## src/rtl/sigdelta_pkg.sv

```systemverilog
// Shared constants for the first-order sigma-delta ADC: FSM encoding and
// default geometry.
package sigdelta_pkg;

  localparam int DEF_SAMPLE_WIDTH = 8;
  localparam int DEF_SYNC_STAGES  = 2;

  typedef enum logic [1:0] {
    ST_IDLE   = 2'd0,
    ST_SETTLE = 2'd1,
    ST_RUN    = 2'd2
  } state_t;

endpackage

```

## src/rtl/sigdelta_adc_sync_ff.sv

```systemverilog
// Multi-flop synchronizer for the asynchronous comparator input.
module sync_ff #(
  parameter int STAGES = 2
) (
  input  logic clk,
  input  logic rst_n,
  input  logic d,
  output logic q
);

  logic [STAGES-1:0] ff;

  always_ff @(posedge clk) begin
    if (!rst_n) ff <= '0;
    else        ff <= {ff[STAGES-2:0], d};
  end

  assign q = ff[STAGES-1];

endmodule

```

## src/rtl/sigdelta_adc.sv

```systemverilog
// First-order sigma-delta ADC: comparator feedback loop plus a boxcar
// decimator producing one saturated sample per 2^SAMPLE_WIDTH cycles.
module sigdelta_adc
  import sigdelta_pkg::*;
#(
  parameter int SAMPLE_WIDTH = DEF_SAMPLE_WIDTH,
  parameter int SYNC_STAGES  = DEF_SYNC_STAGES
) (
  input  logic                    clk,
  input  logic                    rst_n,
  input  logic                    enable,
  input  logic                    comp_in,
  output logic                    fb_out,
  output logic [SAMPLE_WIDTH-1:0] sample,
  output logic                    sample_valid,
  input  logic                    sample_ready,
  output logic                    overrun,
  input  logic                    overrun_clr
);

  localparam int W = SAMPLE_WIDTH;
  localparam logic [W-1:0] CNT_MAX = '1;

  state_t         state, state_nxt;
  logic [W-1:0]   cnt;
  logic [W:0]     acc, acc_sum;
  logic [W-1:0]   result;
  logic           comp_s;
  logic           active, win_end, new_res;

  sync_ff #(.STAGES(SYNC_STAGES)) u_sync (
    .clk   (clk),
    .rst_n (rst_n),
    .d     (comp_in),
    .q     (comp_s)
  );

  // Dropping enable aborts the window on the same edge it is seen.
  always_comb begin
    active  = (state != ST_IDLE) && enable;
    win_end = active && (cnt == CNT_MAX);
    acc_sum = acc + {{W{1'b0}}, comp_s};
    result  = acc_sum[W] ? CNT_MAX : acc_sum[W-1:0];
    new_res = win_end && (state == ST_RUN);
  end

  always_comb begin
    state_nxt = state;
    case (state)
      ST_IDLE:   if (enable) state_nxt = ST_SETTLE;
      ST_SETTLE: if (!enable) state_nxt = ST_IDLE;
                 else if (win_end) state_nxt = ST_RUN;
      ST_RUN:    if (!enable) state_nxt = ST_IDLE;
      default:   state_nxt = ST_IDLE;
    endcase
  end

  always_ff @(posedge clk) begin
    if (!rst_n) begin
      state        <= ST_IDLE;
      cnt          <= '0;
      acc          <= '0;
      fb_out       <= 1'b0;
      sample       <= '0;
      sample_valid <= 1'b0;
      overrun      <= 1'b0;
    end else begin
      state  <= state_nxt;
      cnt    <= active ? cnt + 1'b1 : '0;
      acc    <= (active && !win_end) ? acc_sum : '0;
      fb_out <= active ? comp_s : 1'b0;

      if (new_res) begin
        sample       <= result;
        sample_valid <= 1'b1;
      end else if (sample_valid && sample_ready) begin
        sample_valid <= 1'b0;
      end

      // Setting beats clearing when both land on the same edge.
      if (new_res && sample_valid && !sample_ready) overrun <= 1'b1;
      else if (overrun_clr)                         overrun <= 1'b0;
    end
  end

endmodule

```

## config.mk

```make
export PLATFORM = asap7
export DESIGN_NAME = sigdelta_adc
export DESIGN_NICKNAME = d
export VERILOG_FILES = /design/src/rtl/sigdelta_pkg.sv /design/src/rtl/sigdelta_adc_sync_ff.sv /design/src/rtl/sigdelta_adc.sv
export SDC_FILE = /design/constraint.sdc
export NUM_CORES = 1
export LEC_CHECK = 0
export BUFFER_PORTS_ARGS = -buffer_cell BUFx2_ASAP7_75t_R
export CORE_MARGIN = 0.75
export CORE_UTILIZATION = 48
export CORNER = WC
export CTS_BUF_LIST = BUFx4_ASAP7_75t_R
export CTS_CLUSTER_SIZE = 10
export DETAILED_ROUTE_END_ITERATION = 8
export HOLD_SLACK_MARGIN = 15.0
export PLACE_DENSITY = 0.77
export REMOVE_ABC_BUFFERS = 1
export SETUP_SLACK_MARGIN = 30.0
export SLEW_MARGIN = 5
export SYNTH_ARGS = -nofsm -noshare
export SYNTH_HDL_FRONTEND = slang
export SYNTH_SLANG_ARGS = --single-unit
```

## constraint.sdc

```tcl
# times in ps, capacitances in fF
create_clock -name clk -period 430 [get_ports clk]
set_input_delay 43 -clock clk [delete_from_list [all_inputs] [get_ports clk]]
set_output_delay 43 -clock clk [all_outputs]
set_load 1 [all_outputs]
```

Word level (Yosys, flattened, before mapping). Cells that the tools add are included.

ROM bits: 0. Word-level logic and storage cells: 42. Output and inout bits: 11. Register bits after elaboration: 32. Memories kept: 0. Memory bits (writable): 0. Input port bits: 6. Bits in latches: 0.

Multiply operators: 0. Magnitude comparators: 0. $add $sub $neg: 2. Shift operators: 0. Reductions and logical operators: 16. Eq/ne operators: 6. Divide/modulo/power cells: 0. Muxes and demuxes: 10. Bitwise gates (word level): 0.

Operators with widths (count): adder 9 x 1 -> 9 bit (1); adder 8 x 1 -> 8 bit (second input constant) (1); == test 8 bit (second input constant) (1); two-way mux 2 bit (4); two-way mux 8 bit (1); logical AND 1 bit (7); case mux 2 bit (3 select lines) (1); nonzero test 2 bit (3); two-way mux 1 bit (4); != test 2 bit (second input constant) (2); AND reduction 2 bit (2); != test 3 bit (second input constant) (1); AND reduction 3 bit (1); == test 2 x 1 -> 1 bit (second input constant) (1); == test 2 bit (second input constant) (1); zero test 1 bit (2); zero test 2 bit (1).

Depth between registers and ports, before layout. Gate-level depths: netlist of run 1.

Depth in word-level cells: 7. Gate-level depth with buffers: 6. Mapped depth without buffers: 4.

By module. From an unflattened synthesis of run 1, not the netlist that was laid out.

Cell total of the unflattened synthesis: 152. Area, all modules: 21.097 sq um.

Modules (own cells, without submodules): sigdelta_adc (area an instance 20.120 sq um, instances 1, cells each 146); sync_ff (area an instance 0.977 sq um, instances 1, cells each 6).

Worst setup path after synthesis of run 1. OpenSTA, ideal clock, no wires.

Path type: flip-flop to flip-flop. Start point: register cnt[0]. End point: register overrun. Required time: 401.8 ps. Period minus slack after synthesis: 386.8 ps. Data arrival time: 358.6 ps. Stages on the path, launching flop included: 6. Path buffers: 1. Path slack: 43.2 ps. Path through: DFFHQNx1 -> OR5x1 -> NOR3x1 -> BUFx2 -> AND3x1 -> OA21x2.

Word-level cells in the longest chain between the ends: 6.

Ends and longest elaborated chain: start: declaration (line sigdelta_adc.sv:25) `logic [W-1:0] cnt;`; start signal: assignment (line sigdelta_adc.sv:69) `cnt <= active ? cnt + 1'b1 : '0;`; == test 8 bit (*) (line sigdelta_adc.sv:41) `win_end = active && (cnt == CNT_MAX);`; logical AND 1 bit (*) (line sigdelta_adc.sv:41); logical AND 1 bit (*) (line sigdelta_adc.sv:44) `new_res = win_end && (state == ST_RUN);`; logical AND 1 bit (*) (2 in a row) (line sigdelta_adc.sv:81) `if (new_res && sample_valid && !sample_ready) overrun <= 1'b1;`; two-way mux 1 bit / nonzero test 2 bit (equally long branches); end signal: assignment (line sigdelta_adc.sv:66) `overrun <= 1'b0;`; end signal: assignment (line sigdelta_adc.sv:81); end signal: assignment (line sigdelta_adc.sv:82) `else if (overrun_clr) overrun <= 1'b0;`; end: declaration (line sigdelta_adc.sv:17) `output logic overrun,`.

Mark *: on every way between the ends. The rest lies on a longest branch, timed or not. A chain may end at the register's enable or synchronous reset.

Worst setup path after layout of run 1.
Start point: register cnt[3]. End point: register sample[6].

Word-level cells in the longest chain between the ends: 3.

Ends and longest elaborated chain: == test 8 bit (line sigdelta_adc.sv:41); logical AND 1 bit (line sigdelta_adc.sv:41); logical AND 1 bit (line sigdelta_adc.sv:44); end signal: assignment (line sigdelta_adc.sv:74) `sample <= result;`; end: declaration (line sigdelta_adc.sv:14) `output logic [SAMPLE_WIDTH-1:0] sample,`.

Every way passes these cells.

==> results.md, run 1 <==
* Status: completed
* Buf/Inv on CP at 1
* Max-slew violation count at 0
* First-pass GRT wire length at between 500 and 600 microns
* CTS sink cnt at 32
* Max FO, Critical Path at 7
* Largest net degree at the start of global routing at 12
* Final hold vios at 0
* Dominant cells by area after synthesis: DFFHQNx1, AOI221x1, AND3x1, NOR2x1, XNOR2x2
* Seq/Total Area, Yosys at 0.465
* Total track usage at 0.0667
* Yosys reg bits at 32
* Commonest non-fill, non-tap cells in the layout: DFFHQNx1, BUFx2, INVx1
* CP required at ~480 ps
* Slew of the pin with the lowest slew margin at ~120 ps
* WL per Instance at between 1 and 1.5 microns
* I/O pin total at 17
* Total Wirelength at slightly below 300 microns
* Clock insertion delay at the later pin of the skew report at slightly below 80 ps
* DPL Wire Length at 220 microns
* Leakage at 292 nW
* Min-Delay Path Class: input port to flop
* Setup TNS Final at 0 ps
* Max-cap viol count at 0
* Worst R2R Setup Slack at about 53 ps
* Warnings from Yosys at 1
* Clock Skew at between 4 and 5 ps
* Crit-path slowest cell: DFFHQNx1
* Vias/cell at slightly below 6
* Routed Antenna Nets at 0
* Layout area overhead at 19.0%
* # DRC at 0
* Crit end category: flop
* CTS tree: built
* CTS buffer count at 5
* Mapped Cells at between 100 and 150
* Core Rows at 23
* CTS root buf: BUFx4
* Crit path max-delay family: simple AND/OR/NAND/NOR gates
* Total gr overflow at 0
* Fmax at between 2 and 3 GHz
* Buffers on Ports at 16
* Hold EP: sample_valid$_SDFFE_PN0P_
* Yosys top cell area share at 0.465
* RSZ-0062 raised after global routing: no
* Top_reg_cell synth: DFFHQNx1
* Pre-antenna DRT Iters at 3
* GPL Wtd Cong at around 0.50
* Fraction of layout cells with a size suffix above 1 at 0.363
* Die Wd at roughly 8.0 microns
* Crit path kind: flop to flop
* Initial DRC Count at 9
* Core area at 39.9 sq um
* Fillers at approximately 210
* PwrDens at around 4800 nW/um^2
* Cell breakdown of the critical path: OR5x1, NOR3x2, BUFx2, OA211x2, AOI221x1
* N_diodes at 0
* Netlist Area Pre-Place at around 20 sq um
* Max-slew headroom at 0.622
* Library cells used by synthesis at 23
* RR Endpoint: sample[6]$_SDFFE_PN0P_
* Vias in the first global route at between 1,000 and 1,500
* Critical R2R Launch: cnt[3]$_SDFF_PN0_
* Total power at 0.115 mW
* Finish-stage setup viols at 0
* CP Launch Type: flop
* Final setup margin at roughly 53 ps
* Clk slew on worst S/H paths at 30 ps
* Slowest cell delay on critical path at 92 ps
* Post-Place Worst Slack at 38.4 ps
* Hold Path Depth at 4
* Final cell count without fillers at roughly 210
* Initial Utilization at 0.503
* Async set-reset flop share out of synthesis at 0
* Area leader, netlist: DFFHQNx1
* Final Critical Period at between 300 and 400 ps
* Period utilisation layout at 0.877
* Worst endpoint data arrival time at ~430 ps
* Syn_area_per_cell at roughly 0.14 sq um
* HP Start: sample_ready
* Die ar. at between 60 and 70 sq um
* Clk buf depth at 2
* H-tree depth at 2
* Placed Instances at 200
* Die Y at ~8.0 microns
* Util after Layout at 0.598
* Via Count at roughly 1,300
* Most common cell after layout, fill and taps aside: DFFHQNx1
* # nets final at about 170
* VDD IR-drop max at approximately 1.8 mV
* Reg2Reg Depth at 5
## cell families after synthesis
family | count (synthesis) | share of synthesized area
AO/OA/AOI/OAI | 20 | 0.143
XOR/XNOR | 8 | 0.0639
buffers and inverters | 21 | 0.0530
flip-flops | 32 | 0.465
AND/OR/NAND/NOR | 58 | 0.275
## Yosys cell counts, types with 3 or more instances
cell	instances
OAI21x1	3
NOR2x1	12
AND4x1	3
NOR3x1	3
NAND2x1	8
AND3x1	12
BUFx2	5
OR3x1	5
OA21x2	3
INVx1	16
AND2x2	7
XNOR2x2	6
OA211x2	4
DFFHQNx1	32
AOI221x1	7
## how the worst max path moves through the flow
| stage | end | cells past startpoint | startpoint |
|---|---|---|---|
| 6_report | sample[6]$_SDFFE_PN0P_ | 5 | cnt[3]$_SDFF_PN0_ |
| 5_1_grt | sample[6]$_SDFFE_PN0P_ | 5 | cnt[3]$_SDFF_PN0_ |
| 3_5_place_dp | acc[0]$_SDFF_PN0_ | 4 | cnt[3]$_SDFF_PN0_ |
| 2_1_floorplan | sample[7]$_SDFFE_PN0P_ | 4 | cnt[0]$_SDFF_PN0_ |
| 3_3_place_gp | acc[2]$_SDFF_PN0_ | 4 | cnt[2]$_SDFF_PN0_ |
| 4_1_cts | sample[6]$_SDFFE_PN0P_ | 5 | cnt[3]$_SDFF_PN0_ |
## sequential cells by signal, indices dropped and copies added, names as in the netlist
| register | cells |
|---|---|
| fb_out | 1 |
| overrun | 1 |
| u_sync.ff | 2 |
| acc | 9 |
| cnt | 8 |
| sample | 8 |
| sample_valid | 1 |
| state | 2 |
## worst reg2reg max path: stages (launching register included)
cell and delay (ps):
DFFHQNx1 92, OR5x1 71, NOR3x2 53, BUFx2 52, OA211x2 63, AOI221x1 23
## through the flow
step           instance area, sq um  hold WS [ps]
6_report                       23.9          29.9
5_1_grt                        23.9          30.0
4_1_cts                        23.8          28.8
3_5_place_dp                   22.5          77.5
3_3_place_gp                   22.5          76.9
2_1_floorplan                  19.7          47.2
## where the power goes
| group | total [mW] | internal, mW | switching (mW) |
|---|---|---|---|
| Clock | 0.0411 | 0.0178 | 0.0233 |
| Sequential | 0.0700 | 0.0695 | 0.000419 |
| Combinational | 0.00387 | 0.00178 | 0.00189 |
| Total | 0.115 | 0.0891 | 0.0256 |
## cell type report
cell class | instances | area, sq um | share of cell area
Multi-Input combinational cell | 86 | 9.81 | 0.411
Clock buffer | 5 | 0.510 | 0.0214
Timing Repair Buffer | 27 | 2.04 | 0.0855
Clock inverter | 2 | 0.146 | 0.00611
Inverter | 16 | 0.700 | 0.0293
Sequential cell | 32 | 9.33 | 0.391
Tap cell | 46 | 1.34 | 0.0562
## what timing repair did
action	4_1_cts	5_1_grt
hold endpoints to repair	4	0
endpoints found under the setup margin	1	6
pin swaps	1	0
hold buffers	6	0
resized for setup	0	1
setup buffers	1	0
## metal layers
metal | vias up | wire length [microns] | track usage
M7 | - | 0 | 0
M6 | 0 | 0 | 0
M5 | 0 | 12 | 0.0312
M4 | 17 | 20 | 0.0241
M3 | 50 | 154 | 0.137
M2 | 673 | 109 | 0.133
M1 | 527 | - | -
No activity file was read; power rests on OpenSTA's default activity.
==> run 2, diff against run 1 <==
--- a/config.mk
+++ b/config.mk
@@ -6,6 +6,7 @@
 export NUM_CORES = 1
 export LEC_CHECK = 0
 export BUFFER_PORTS_ARGS = -buffer_cell BUFx2_ASAP7_75t_R
+export CORE_ASPECT_RATIO = 1.5
 export CORE_MARGIN = 0.75
 export CORE_UTILIZATION = 48
 export CORNER = WC
@@ -13,7 +14,7 @@
 export CTS_CLUSTER_SIZE = 10
 export DETAILED_ROUTE_END_ITERATION = 8
 export HOLD_SLACK_MARGIN = 15.0
-export PLACE_DENSITY = 0.77
+export PLACE_DENSITY = 0.67
 export REMOVE_ABC_BUFFERS = 1
 export SETUP_SLACK_MARGIN = 30.0
 export SLEW_MARGIN = 5
==> results.md, run 2 (synthesis results as in run 1) <==
* Status: completed
* Vias/cell at 5.59 (-5.6%)
* I/O pin total at 17 (unchanged)
* Clock insertion delay at the later pin of the skew report at 76 ps (about the same)
* Final Critical Period at 381 ps (+4.10 ps)
* Core area at 41.0 sq um (+2.8%)
* Final cell count without fillers at 227 (+6.1%)
* Initial DRC Count at 21 (+12)
* RR Endpoint: sample[5]$_SDFFE_PN0P_
* Via Count at 1,269 (+0.16%)
* Buffers on Ports at 16 (unchanged)
* Pre-antenna DRT Iters at 2 (-1)
* M2 usage at 0.117 (-0.0159)
* CTS sink cnt at 32 (unchanged)
* Crit path kind: flop to flop
* Final hold vios at 0 (unchanged)
* Total gr overflow at 0 (unchanged)
* Slew of the pin with the lowest slew margin at 122 ps (+1.11 ps)
* Total Wirelength at 303 microns (+2.4%)
* Max-slew violation count at 0 (unchanged)
* Max reg flops at 9 (unchanged)
* Fmax at 2.62 GHz (-1.1%)
* Placed Instances at 213 (+6.5%)
* Die ar. at 63.9 sq um (+0.62%)
* Die Wd at 6.78 microns (-15%)
* DPL Wire Length at 236 microns (+7.1%)
* Post-Place Worst Slack at 40.5 ps (+2.08 ps)
* Setup TNS Final at 0 ps (unchanged)
* CTS tree: built
* Layout area overhead at 20.9%
* Final Cell Area at 24.3 sq um (+1.6%)
* Critical R2R Launch: cnt[2]$_SDFF_PN0_
* Fraction of layout cells with a size suffix above 1 at 0.367 (+0.00377)
* # DRC at 0 (unchanged)
* Leakage at 294 nW (+0.52%)
* Clock Skew at 3.94 ps (-0.403 ps)
* CP Launch Type: flop
* Switch Pwr at 0.0242 mW (-5.3%)
* Worst R2R Setup Slack at 49 ps (-4 ps)
* Util after Layout at 0.592 (-0.00657)
* # nets final at 175 (+0.57%)
* Period utilisation layout at 0.887 (+0.00954)
* M4 Resource Use GR at 0.0259 (+0.00173)
* Top reg by flops: acc
* Net Sw Frac at 0.214 (-0.00841)
* Combinational share of power at 0.034 (about the same)
* Power Internal at 0.0887 mW (-0.48%)
* Clock power frac at 0.347 (-0.010)
* CTS root buf: BUFx4
* PwrDens at 4660 nW/um^2 (-3.1%)
* First-pass GRT wire length at 503 microns (unchanged)
* Worst endpoint data arrival time at 432 ps (about the same)
* Die Y at 9.42 microns (+18%)
* Final setup margin at 48.6 ps (-4.10 ps)
* Max-cap viol count at 0 (unchanged)
* Max FO, Critical Path at 7 (unchanged)
* Critical path endpoint: sample[5]$_SDFFE_PN0P_
* Routed Antenna Nets at 0 (unchanged)
* RSZ-0062 raised after global routing: no
* CTS buffer count at 5 (unchanged)
* Critical Path Source: cnt[2]$_SDFF_PN0_
* N_diodes at 0 (unchanged)
* Seq pwr share at 0.619 (+0.010)
* Initial Utilization at 0.490 (-0.0136)
* Clk slew on worst S/H paths at 30 ps (about the same)
* Placed cell area at 22.9 sq um (+1.9%)
* Core Rows at 29 (+26%)
* Total track usage at 0.0646 (-0.00213)
* WHS at 33.5 ps (+3.62 ps)
* Max-slew headroom at 0.619 (-0.00346)
* Min-Delay Path Class: input port to flop
* Largest net degree at the start of global routing at 10 (-2)
* WL per Instance at 1.33 microns (-3.5%)
* GPL Wtd Cong at 0.520 (+4.3%)
* Total power at 0.113 mW (-1.5%)
* Finish-stage setup viols at 0 (unchanged)
* Grt M3 use at 0.141 (+0.00447)
* Crit end category: flop
* Commonest non-fill, non-tap cells in the layout: DFFHQNx1, BUFx2, INVx1
* Most common cell after layout, fill and taps aside: DFFHQNx1
* Reg2Reg Depth at 5 (unchanged)
* H-tree depth at 2 (unchanged)
* Top Registers: acc x9, cnt x8, sample x8
* Vias in the first global route at 1,214 (+0.75%)
* Clk buf depth at 2 (unchanged)
* VDD IR-drop max at 2.40 mV (+33%)
* CP required at 481 ps (-3 ps)
* GRT busiest layer: M3
run 2: what timing repair did:
item | 4_1_cts | 5_1_grt
setup buffers | 0 | 1
hold endpoints to repair | 4 | 0
hold buffers | 6 | 0
endpoints found under the setup margin | 0 | 10
gates resized for setup | 0 | 1
run 2: power by group through the flow:
stage / combinational, mW / clock [mW] / sequential, mW
global route: 0.00407 / 0.0420 / 0.0700
finish: 0.00387 / 0.0393 / 0.0700
detailed placement: 0.00312 / 0 / 0.0727
global placement: 0.00311 / 0 / 0.0726
floorplan: 0.00173 / 0 / 0.0727
CTS: 0.00372 / 0.0397 / 0.0700
run 2: area by class of cell:
cell class	count	area [sq um]
well taps	58	1.69
flip-flops and latches	32	9.33
clock buffers	5	0.510
fillers	214	16.7
inverters	16	0.700
repair buffers	28	2.11
clock inverters	2	0.117
multi-input cells	86	9.81
run 2: worst min path at each step:
| stage | slack [ps] | depth (start not counted) | endpoint | from |
|---|---|---|---|---|
| finish | 34 | 4 | sample_valid$_SDFFE_PN0P_ | sample_ready |
| CTS | 32 | 4 | sample_valid$_SDFFE_PN0P_ | sample_ready |
| global placement | 74 | 1 | u_sync.ff[1]$_SDFF_PN0_ | u_sync.ff[0]$_SDFF_PN0_ |
| floorplan | 47 | 1 | state[0]$_SDFFE_PN0P_ | enable |
| global route | 33 | 4 | overrun$_SDFFE_PN0P_ | overrun_clr |
| detailed placement | 74 | 1 | u_sync.ff[1]$_SDFF_PN0_ | u_sync.ff[0]$_SDFF_PN0_ |
run 2: worst max-delay path, cell delays in order, from the launching register on:
cell and delay, ps:
DFFHQNx1 94, OR5x1 70, NOR3x2 52, BUFx2 52, OA211x2 62, AOI221x1 25
run 2: routing by layer:
layer  vias to the layer above  part of all wire  wire length (microns)
M7                           -                 0                      0
M6                           0                 0                      0
M5                           0             0.040                     12
M4                          14             0.053                     16
M3                          44              0.56                    170
M2                         682              0.34                    103
M1                         529                 -                      -
